==> config.mk <==
export PLATFORM = asap7
export DESIGN_NAME = regwrite_sequencer
export DESIGN_NICKNAME = d
export VERILOG_FILES = /design/src/rtl/regwrite_sequencer.sv
export SDC_FILE = /design/constraint.sdc
export NUM_CORES = 1
export LEC_CHECK = 0
export ABC_AREA = 1
export BUFFER_PORTS_ARGS = -buffer_cell BUFx2_ASAP7_75t_R
export CAP_MARGIN = 20
export CELL_PAD_IN_SITES_DETAIL_PLACEMENT = 1
export CELL_PAD_IN_SITES_GLOBAL_PLACEMENT = 2
export CORE_AREA = 1 1 8.7 8.9
export CORNER = BC
export CTS_CLUSTER_SIZE = 40
export DETAILED_ROUTE_END_ITERATION = 16
export DIE_AREA = 0 0 9.7 9.9
export HOLD_SLACK_MARGIN = 8.0
export PLACE_DENSITY_LB_ADDON = 0.1
export SETUP_SLACK_MARGIN = 30.0
export SYNTH_ARGS = -nofsm -noshare
export SYNTH_HDL_FRONTEND = slang
export SYNTH_SLANG_ARGS = --single-unit
==> constraint.sdc <==
# times in ps, capacitances in fF
create_clock -name clk -period 210 [get_ports clk]
set_clock_uncertainty 15 [all_clocks]
set_input_delay 10.5 -clock clk [delete_from_list [all_inputs] [get_ports clk]]
set_output_delay 10.5 -clock clk [all_outputs]
set_load 5 [all_outputs]
==> src/rtl/regwrite_sequencer.sv <==
// Register write-back sequencer: classifies an issued instruction and steps it
// through EXEC / MEMWAIT / WB1 / WB2 / FINISH, driving Moore write-back controls.
module regwrite_sequencer #(
    parameter int MEM_TIMEOUT = 15
) (
    input  logic       clk,
    input  logic       reset,
    input  logic       start,
    input  logic [5:0] opcode,
    input  logic [5:0] funct,
    input  logic       overflow,
    input  logic       mem_ready,
    output logic [2:0] seletor_regdest,
    output logic [1:0] seletor_wbsrc,
    output logic       sp_dec,
    output logic       reg_write,
    output logic       mem_read,
    output logic       busy,
    output logic       done,
    output logic       err
);

    typedef enum logic [2:0] {
        S_IDLE, S_EXEC, S_MEMWAIT, S_WB1, S_WB2, S_FINISH
    } state_t;

    typedef enum logic [2:0] {
        C_NOWB, C_RTYPE, C_JR, C_IMM, C_LOAD, C_JAL, C_PUSH, C_POP
    } cls_t;

    localparam logic [3:0] CNT_LAST = 4'(MEM_TIMEOUT - 1);

    state_t     state_q, state_d;
    cls_t       cls_q, cls_d;
    logic       chk_q, chk_d;   // instruction is add/sub/addi: overflow matters
    logic       ovf_q, ovf_d;
    logic [3:0] cnt_q, cnt_d;
    logic       err_q, err_d;

    cls_t dec_cls;
    logic dec_chk;

    always_comb begin
        dec_cls = C_NOWB;
        dec_chk = 1'b0;
        unique case (opcode)
            6'h00: begin
                dec_cls = (funct == 6'h08) ? C_JR : C_RTYPE;
                dec_chk = (funct == 6'h20) || (funct == 6'h22);
            end
            6'h08: begin
                dec_cls = C_IMM;
                dec_chk = 1'b1;
            end
            6'h09, 6'h0A, 6'h0C, 6'h0D, 6'h0F: dec_cls = C_IMM;
            6'h23: dec_cls = C_LOAD;
            6'h03: dec_cls = C_JAL;
            6'h1B: dec_cls = C_PUSH;
            6'h1A: dec_cls = C_POP;
            default: dec_cls = C_NOWB;
        endcase
    end

    always_ff @(posedge clk or posedge reset) begin
        if (reset) begin
            state_q <= S_IDLE;
            cls_q   <= C_NOWB;
            chk_q   <= 1'b0;
            ovf_q   <= 1'b0;
            cnt_q   <= 4'd0;
            err_q   <= 1'b0;
        end else begin
            state_q <= state_d;
            cls_q   <= cls_d;
            chk_q   <= chk_d;
            ovf_q   <= ovf_d;
            cnt_q   <= cnt_d;
            err_q   <= err_d;
        end
    end

    always_comb begin
        state_d         = state_q;
        cls_d           = cls_q;
        chk_d           = chk_q;
        ovf_d           = ovf_q;
        cnt_d           = cnt_q;
        err_d           = 1'b0;
        seletor_regdest = 3'b000;
        seletor_wbsrc   = 2'b00;
        sp_dec          = 1'b0;
        reg_write       = 1'b0;
        mem_read        = 1'b0;
        busy            = 1'b1;
        done            = 1'b0;

        unique case (state_q)
            S_IDLE: begin
                busy = 1'b0;
                if (start) begin
                    cls_d   = dec_cls;
                    chk_d   = dec_chk;
                    ovf_d   = 1'b0;
                    state_d = S_EXEC;
                end
            end
            S_EXEC: begin
                ovf_d = chk_q & overflow;
                cnt_d = 4'd0;
                unique case (cls_q)
                    C_LOAD, C_POP: state_d = S_MEMWAIT;
                    C_JR, C_NOWB:  state_d = S_FINISH;
                    default:       state_d = S_WB1;
                endcase
            end
            S_MEMWAIT: begin
                mem_read = 1'b1;
                // mem_ready on the last allowed cycle still wins over timeout
                if (mem_ready) begin
                    state_d = S_WB1;
                end else if (cnt_q == CNT_LAST) begin
                    state_d = S_IDLE;
                    err_d   = 1'b1;
                end else begin
                    cnt_d = cnt_q + 4'd1;
                end
            end
            S_WB1: begin
                reg_write = 1'b1;
                if (ovf_q) begin
                    seletor_regdest = 3'b011;
                    seletor_wbsrc   = 2'b10;
                end else begin
                    unique case (cls_q)
                        C_RTYPE: seletor_regdest = 3'b001;
                        C_LOAD, C_POP: seletor_wbsrc = 2'b01;
                        C_JAL: begin
                            seletor_regdest = 3'b100;
                            seletor_wbsrc   = 2'b10;
                        end
                        C_PUSH: begin
                            seletor_regdest = 3'b010;
                            seletor_wbsrc   = 2'b11;
                            sp_dec          = 1'b1;
                        end
                        default: ;
                    endcase
                end
                state_d = (cls_q == C_POP) ? S_WB2 : S_FINISH;
            end
            S_WB2: begin
                reg_write       = 1'b1;
                seletor_regdest = 3'b010;
                seletor_wbsrc   = 2'b11;
                state_d         = S_FINISH;
            end
            S_FINISH: begin
                done    = 1'b1;
                state_d = S_IDLE;
            end
            default: state_d = S_IDLE;
        endcase
    end

    assign err = err_q;

endmodule

=== Word level (Yosys, flattened, before mapping) ===
Cells that the tools add are included.

* Add/subtract/negate cells: 1
* Equal/unequal tests: 29
* Multiplexer cells: 30
* Bitwise gates (word level): 1
* Reduce and logical (&&, ||, !) cells: 14

{| class="wikitable"
|+ Operators by type and width
! operator !! number
|-
| equality test 6 x 4 -> 1 bit, second input constant || 7
|-
| equality test 3 bit, second input constant || 6
|-
| equality test 6 bit, second input constant || 3
|-
| one-hot mux 3 bit (6 select lines) || 1
|-
| one-hot mux 3 bit (5 select lines) || 1
|-
| equality test 6 x 5 -> 1 bit, second input constant || 2
|-
| 2-to-1 mux 1 bit || 12
|-
| 2-to-1 mux 3 bit || 4
|-
| one-hot mux 3 bit (2 select lines) || 2
|-
| equality test 3 x 2 -> 1 bit, second input constant || 3
|-
| one-hot mux 3 bit (3 select lines) || 1
|-
| 2-to-1 mux 4 bit || 2
|-
| one-hot mux 4 bit (2 select lines) || 1
|-
| equality test 3 x 1 -> 1 bit, second input constant || 2
|-
| equality test 6 x 2 -> 1 bit, second input constant || 1
|-
| logical NOT 3 bit || 2
|-
| logical NOT 6 bit || 1
|-
| != test 2 bit, second input constant || 3
|-
| one-hot mux 2 bit (3 select lines) || 1
|-
| AND reduction 2 bit || 3
|-
| OR reduction 2 bit || 3
|-
| OR reduction 6 bit || 1
|-
| adder 4 x 1 -> 4 bit, second input constant || 1
|-
| equality test 4 bit, second input constant || 1
|-
| other kinds (8) || 11
|}

* Register bits: 13

=== Longest topological paths before layout ===
Gate-level depths: netlist of run 1.

* Word-level depth: 5
* Mapped depth: 7

=== Least setup slack after synthesis of run 1 ===
No wires, ideal clock.

* Path type: register -> output
* Start: reg state_q[0]
* End: out seletor_wbsrc[1]
* Data arrival time: 153.4 ps
* Data required time: 184.5 ps
* Setup slack: 31.1 ps
* Cell stages (with the launch flop): 7
* Cell sequence: DFFASRHQNx1 -> INVx1 -> AND3x1 -> INVx1 -> NAND2x2 -> INVx2 -> AOI21x1

* Cells in the longest elaborated chain, start to end: 2
* Elaborated cells between the ends (all ways): 3

{| class="wikitable"
|+ RTL lines
! item !! line !! text
|-
| from (decl) || 33 || <nowiki>state_t state_q, state_d;</nowiki>
|-
| from (signal assigned) || 73 || <nowiki>state_q <= state_d;</nowiki>
|-
| equality test 3 bit or equality test 3 x 2 -> 1 bit (tied branches) || 97 || <nowiki>unique case (state_q)</nowiki>
|-
| one-hot mux 2 bit (2 select lines) (*) || 97 ||
|-
| to (decl) || 14 || <nowiki>output logic [1:0] seletor_wbsrc,</nowiki>
|}

Mark *: on every way between the ends. The rest lies on a longest branch, timed or not.

=== Worst setup path in the final report of run 1 ===
* Start: reg state_q[1]
* End: out seletor_regdest[1]

* Cells in the longest elaborated chain, start to end: 2
* Elaborated cells between the ends (all ways): 3

{| class="wikitable"
|+ RTL lines
! item !! line !! text
|-
| equality test 3 bit or equality test 3 x 2 -> 1 bit (tied branches) || 97 ||
|-
| one-hot mux 3 bit (2 select lines) (*) || 97 ||
|-
| to (decl) || 13 || <nowiki>output logic [2:0] seletor_regdest,</nowiki>
|}

Marked as above.

==> impl_results.md, run 1 <==
- Mapped Area: 16.9 um2
- Post-synthesis cell type count: 23
- Reg2Reg Setup Slack: 24 ps
- Min-delay src: funct[4]
- Drt pass-1 iters: 2
- Routed len/inst: 1.37 um
- Endpoints failing setup: 0
- Chip Width: 9.70 um
- # clock sinks: 13
- Drt drc: 0
- RSZ-0062 raised after global routing: yes
- Pwr dens: 29700 nW/um2
- Internal power: 411 uW
- GPL Wtd Cong: 0.548
- Post-Syn Instances: 150
- Top cell type's share of synthesized area: 29.2%
- Starting density of the core: 29.1%
- Congestion Overflow GR: 0
- Yosys reg bits: 13
- Via Count: 1519
- Async set-reset flop share out of synthesis: 100%
- Pwr Total: 763 uW
- Setup TNS: 0 ps
- DR WL M4: 15 um
- Core Util, Final: 44.3%
- Synth warn: 1
- Most frequent cells in the layout: 49 x BUFx2, 26 x INVx1, 22 x BUFx3
- HPWL Detailed: 312 um
- CP Max Fanout: 3
- Largest net degree at the start of global routing: 14
- Port Buf Inserts: 27
- Root buf cell: BUFx2
- DIE AREA: 96.0 um2
- Diode count: 0
- Later-pin clock latency in the skew report: 31 ps
- Core area: 58.0 um2
- Status: complete, no violations
- Num CTS Buffers: 3
- CTS max path bufs: 2
- Slew at the pin closest to its max-slew limit: 48.7 ps
- I/O pin count: 28
- Post-DP Area: 20.6 um2
- Final hold vios: 0
- Vias in the first global route: 1572
- Clock-pin slew on the worst setup and hold paths: 19 ps
- Syn avg cell area: 0.113 um2
- Post-DR vias/cell: 5.20
- Setup Crit Path Kind: reg -> out
- Peak supply drop: 4320 uV
- Seq/Total Area, Yosys: 29.2%
- Area of the multi-input gates: 10.7 um2
- Commonest non-fill, non-tap cell in the layout: BUFx2
- Combinational Power Share: 72.9%
- Switch Pwr: 352 uW
- Reg2Reg Depth: 8
- Final slew viol count: 0
- Share of post-route cells with drive strength above 1: 45.3%
- H-Tree Depth: 1
- Worst r2r dst: state_q[0]
- Maximum clock rate: 5030 MHz
- Pre-CTS setup slack: 21.5 ps
- Clk pwr share: 7.6%
- Filler cells: 424
- Area Growth Syn to Fin: 52.1%
- CTS tree: done
- Post-route cell area: 25.7 um2
- Seq pwr share: 19.5%
- MaxCap Viol Count: 0
- Max_slew headroom: 84.8%
- Row count: 28
- Post-layout min period: 199 ps
- Tightest Hold Check Type: in -> reg
- Worst endpoint required time: 185 ps
- Hold path cells: 6
- Yosys top cell by area: DFFASRHQNx1
- Hold worst-path end: chk_q
- Switching share of power: 46.1%
- Ys flop type: DFFASRHQNx1
- M2 WL: 142 um
- CP startpoint kind: flop
- GRT Resource Usage Total: 5.28%
- Crit end category: output port
- Reg area: 4.93 um2
- Routed Antenna Nets: 0
- P_leak: 14.7 nW
- Final Cycle Share: 94.7%
- DRT iter0 DRCs: 19
- Worst r2r src: state_q[1]
- WL M3: 220 um
- Wirelength, routed: 399 um
- Synth top area cells: DFFASRHQNx1 29%, NAND2x1 12%, NOR2x1 8.3%, INVx1 8.0%, AOI21x1 7.6%
- Fin worst setup slack: 11.2 ps
- CP Data Arrival Time: 173 ps
- Layout net count: 254
- First-pass GRT wire length: 673 um
- Die H: 9.90 um
## cell usage after synthesis (all sizes together), types with 3 or more instances
library cell,n
INV,33
NAND2,25
NOR2,16
DFFASRHQN,13
AND3,11
AOI21,11
AND2,9
AO21,6
OAI21,6
NAND3,4
BUF,3
OA21,3
## routing by layer
| metal | track usage [%] | share of wire [%] |
|---|---|---|
| M3 | 12.2 | 55 |
| M7 | 0 | 0 |
| M6 | 0 | 0 |
| M4 | 1.49 | 3.8 |
| M2 | 10.0 | 36 |
| M5 | 1.67 | 5.3 |
## repair_timing
item / CTS / global route
endpoints found under the hold margin: 22 / 0
resized for setup: 22 / 11
setup buffers: 11 / 8
hold buffers: 27 / 0
setup endpoints to repair: 14 / 14
pin swaps: 2 / 14
## area by class of cell
| cell class | count | area share, % |
|---|---|---|
| clock buffers | 4 | 1.14 |
| well taps | 56 | 6.36 |
| tie cells | 13 | 2.21 |
| multi-input cells | 100 | 41.5 |
| repair buffers | 73 | 23.6 |
| inverters | 33 | 6.02 |
| flip-flops and latches | 13 | 19.2 |
## kinds of logic (layout without fill, tap and decap cells)
| kind of cell | after synthesis | in the layout | share of synthesized area [%] |
|---|---|---|---|
| AOI/OAI and AO/OA | 29 | 29 | 19.1 |
| buffers and inverters | 36 | 110 | 11.0 |
| DFF | 13 | 13 | 29.2 |
| other | 1 | 13 | 0.259 |
| and+or+nand+nor | 71 | 71 | 40.5 |
## sequential cells by signal, indices dropped and copies added, names as in the netlist
register / count
err: 1
cnt_q: 4
cls_q: 3
state_q: 3
chk_q: 1
ovf_q: 1
## how the worst max path moves through the flow
stage / startpoint / endpoint / slack (ps) / cells past startpoint
after floorplan: state_q[0] / seletor_wbsrc[1] / 31 / 6
after global placement: state_q[0] / seletor_wbsrc[1] / 25 / 7
after detailed placement: state_q[0] / seletor_wbsrc[1] / 21 / 7
after CTS: state_q[1] / seletor_wbsrc[1] / 13 / 6
after global routing: state_q[1] / seletor_regdest[1] / 7 / 6
final: state_q[1] / seletor_regdest[1] / 11 / 6
## metrics by stage
stage	hold slack, ps	instances
5_1_grt	10.0	292
2_1_floorplan	-4.87	162
3_3_place_gp	13.5	242
4_1_cts	8.61	284
6_report	8.05	292
3_5_place_dp	13.5	242
## power groups by stage
stage / Clock, mW / Combinational [mW] / Sequential, mW
3_3_place_gp: 0 / 0.371 / 0.161
6_report: 0.0577 / 0.556 / 0.149
5_1_grt: 0.0606 / 0.582 / 0.151
2_1_floorplan: 0 / 0.331 / 0.153
4_1_cts: 0.0583 / 0.498 / 0.150
3_5_place_dp: 0 / 0.372 / 0.162
## critical path, stage by stage, from the launching register on
cell and delay [ps]:
DFFASRHQNx1 48, BUFx3 19, AND2x4 16, NAND2x2 12, AND3x4 22, NOR2x1 7
BUFx3 17
No activity file was read; power rests on OpenSTA's default activity.
==> run 2, diff against run 1 <==
==> constraint.sdc (replaced) <==
# times in ps, capacitances in fF
create_clock -name clk -period 210 [get_ports clk]
set_clock_uncertainty 15 [all_clocks]
set_input_delay 21 -clock clk [delete_from_list [all_inputs] [get_ports clk]]
set_output_delay 21 -clock clk [all_outputs]
set_load 5 [all_outputs]
==> impl_results.md, run 2 (synthesis results as in run 1) <==
- Status: complete, no violations
- M2 WL: 144 um
- Post-layout min period: 207 ps
- Root buf cell: BUFx2
- RSZ-0062 raised after global routing: yes
- P_leak: 15.2 nW
- Filler cells: 413
- Hold_ws: 9.55 ps
- CP Data Arrival Time: 171 ps
- H-Tree Depth: 1
- Pwr dens: 31200 nW/um2
- CTS max path bufs: 2
- HPWL Detailed: 308 um
- Core area: 58.0 um2
- Post-DR vias/cell: 5.27
- Setup Crit Path Kind: reg -> out
- Vias in the first global route: 1504
- Final hold vios: 0
- Combinational Power Share: 73.2%
- Switching share of power: 45.7%
- First-pass GRT wire length: 645 um
- Share of post-route cells with drive strength above 1: 44.2%
- WL M3: 210 um
- Port Buf Inserts: 27
- GRT Resource Usage Total: 5.14%
- Later-pin clock latency in the skew report: 32 ps
- Row count: 28
- Max reg flops: 4
- Clk pwr share: 7.3%
- Largest Register: cnt_q
- CP startpoint kind: flop
- Peak supply drop: 4500 uV
- GPL Wtd Cong: 0.554
- MaxCap Viol Count: 0
- Wirelength, routed: 397 um
- Tightest Hold Check Type: in -> reg
- Regs by FF count: cnt_q: 4 flops, cls_q: 3 flops, state_q: 3 flops
- Core Util, Final: 44.2%
- CP Max Fanout: 4
- Largest net degree at the start of global routing: 14
- Via Count: 1486
- Die H: 9.90 um
- Area Growth Syn to Fin: 51.9%
- DRT iter0 DRCs: 7
- DIE AREA: 96.0 um2
- Num CTS Buffers: 3
- Crit end category: output port
- Drt drc: 0
- Switch Pwr: 366 uW
- # clock sinks: 13
- Routed len/inst: 1.41 um
- CTS tree: done
- Worst endpoint required time: 174 ps
- Routed Antenna Nets: 0
- Drt pass-1 iters: 3
- Congestion Overflow GR: 0
- Layout net count: 244
- I/O pin count: 28
- Chip Width: 9.70 um
- Seq pwr share: 19.5%
- Max_slew headroom: 73.3%
- Endpoints failing setup: 0
- Maximum clock rate: 4830 MHz
- Diode count: 0
- Commonest non-fill, non-tap cell in the layout: BUFx2
- DR WL M4: 17 um
- Final Cycle Share: 98.5%
- Final slew viol count: 0
- Internal power: 434 uW
- Most frequent cells in the layout: 35 x BUFx2, 26 x INVx1, 21 x BUFx3
- Starting density of the core: 29.1%
- Clock-pin slew on the worst setup and hold paths: 20 ps
- Slew at the pin closest to its max-slew limit: 85.6 ps
[run 2: cell types whose count changed in the layout (fill, tap and decap cells not counted), moves of 2 or more]
cell	change
BUFx2	-14
BUFx6f	+5
INVx2	-2
INVx4	+2
[run 2: worst max-delay path: stages (launching register included)]
cell and delay, ps:
DFFASRHQNx1 55, INVx2 12, AND3x4 22, INVx4 6
NAND2x2 9, INVx2 8, AOI21x1 9, BUFx3 17
[run 2: layer usage]
metal  global-route usage (%)  up-vias  part of all wire, %
M5                       2.51        0                  6.0
M3                       11.3       49                   53
M1                          -      606                    -
M6                          0        0                    0
M4                       1.45       25                  4.3
M7                          0        -                    0
M2                       9.66      806                   36
[run 2: final timing paths]
check / from / to / slack [ps] / cells after the start
max: state_q[0] / seletor_wbsrc[1] / 3 / 7
min: start / ovf_q / 10 / 5
max reg2reg: state_q[1] / chk_q / 25 / 6
min reg2reg: cls_q[2] / cls_q[2] / 34 / 1
max in group asynchronous: reset / chk_q / 149 / 4
min in group asynchronous: reset / cnt_q[1] / 14 / 4
[run 2: cell type report]
class                           instances  area [um2]  share of cell area (%)
Inverter                               33        1.60                    6.25
Tie cell                               13       0.569                    2.22
Multi-Input combinational cell        100        10.9                    42.7
Sequential cell                        13        4.93                    19.2
Tap cell                               56        1.63                    6.37
Clock buffer                            4       0.292                    1.14
Timing Repair Buffer                   63        5.67                    22.1
[run 2: power by group through the flow]
stage / clock network [mW] / registers [mW] / logic, mW
global placement: 0 / 0.162 / 0.376
floorplan: 0 / 0.153 / 0.336
global route: 0.0616 / 0.159 / 0.611
detailed placement: 0 / 0.163 / 0.375
CTS: 0.0594 / 0.155 / 0.524
finish: 0.0582 / 0.156 / 0.586
[run 2: per-stage QoR]
step | std cells | power [mW] | setup TNS (ps) | cell area [um2] | worst slack [ps]
global placement | 242 | 0.538 | 0 | 20.8 | 23.5
CTS | 275 | 0.738 | 0 | 24.5 | 1.04
global route | 282 | 0.831 | -12.6 | 25.6 | -3.57
finish | 282 | 0.800 | 0 | 25.6 | 3.14
detailed placement | 242 | 0.538 | 0 | 20.8 | 21.3
floorplan | 162 | 0.489 | 0 | 17.5 | 31.7
[run 2: timing repair]
action                                  4_1_cts  5_1_grt
hold buffers                                 15        0
setup buffers                                14        7
endpoints found under the hold margin        20        0
endpoints found under the setup margin       14       16
pin swaps                                     8       12
resized for setup                            34       12
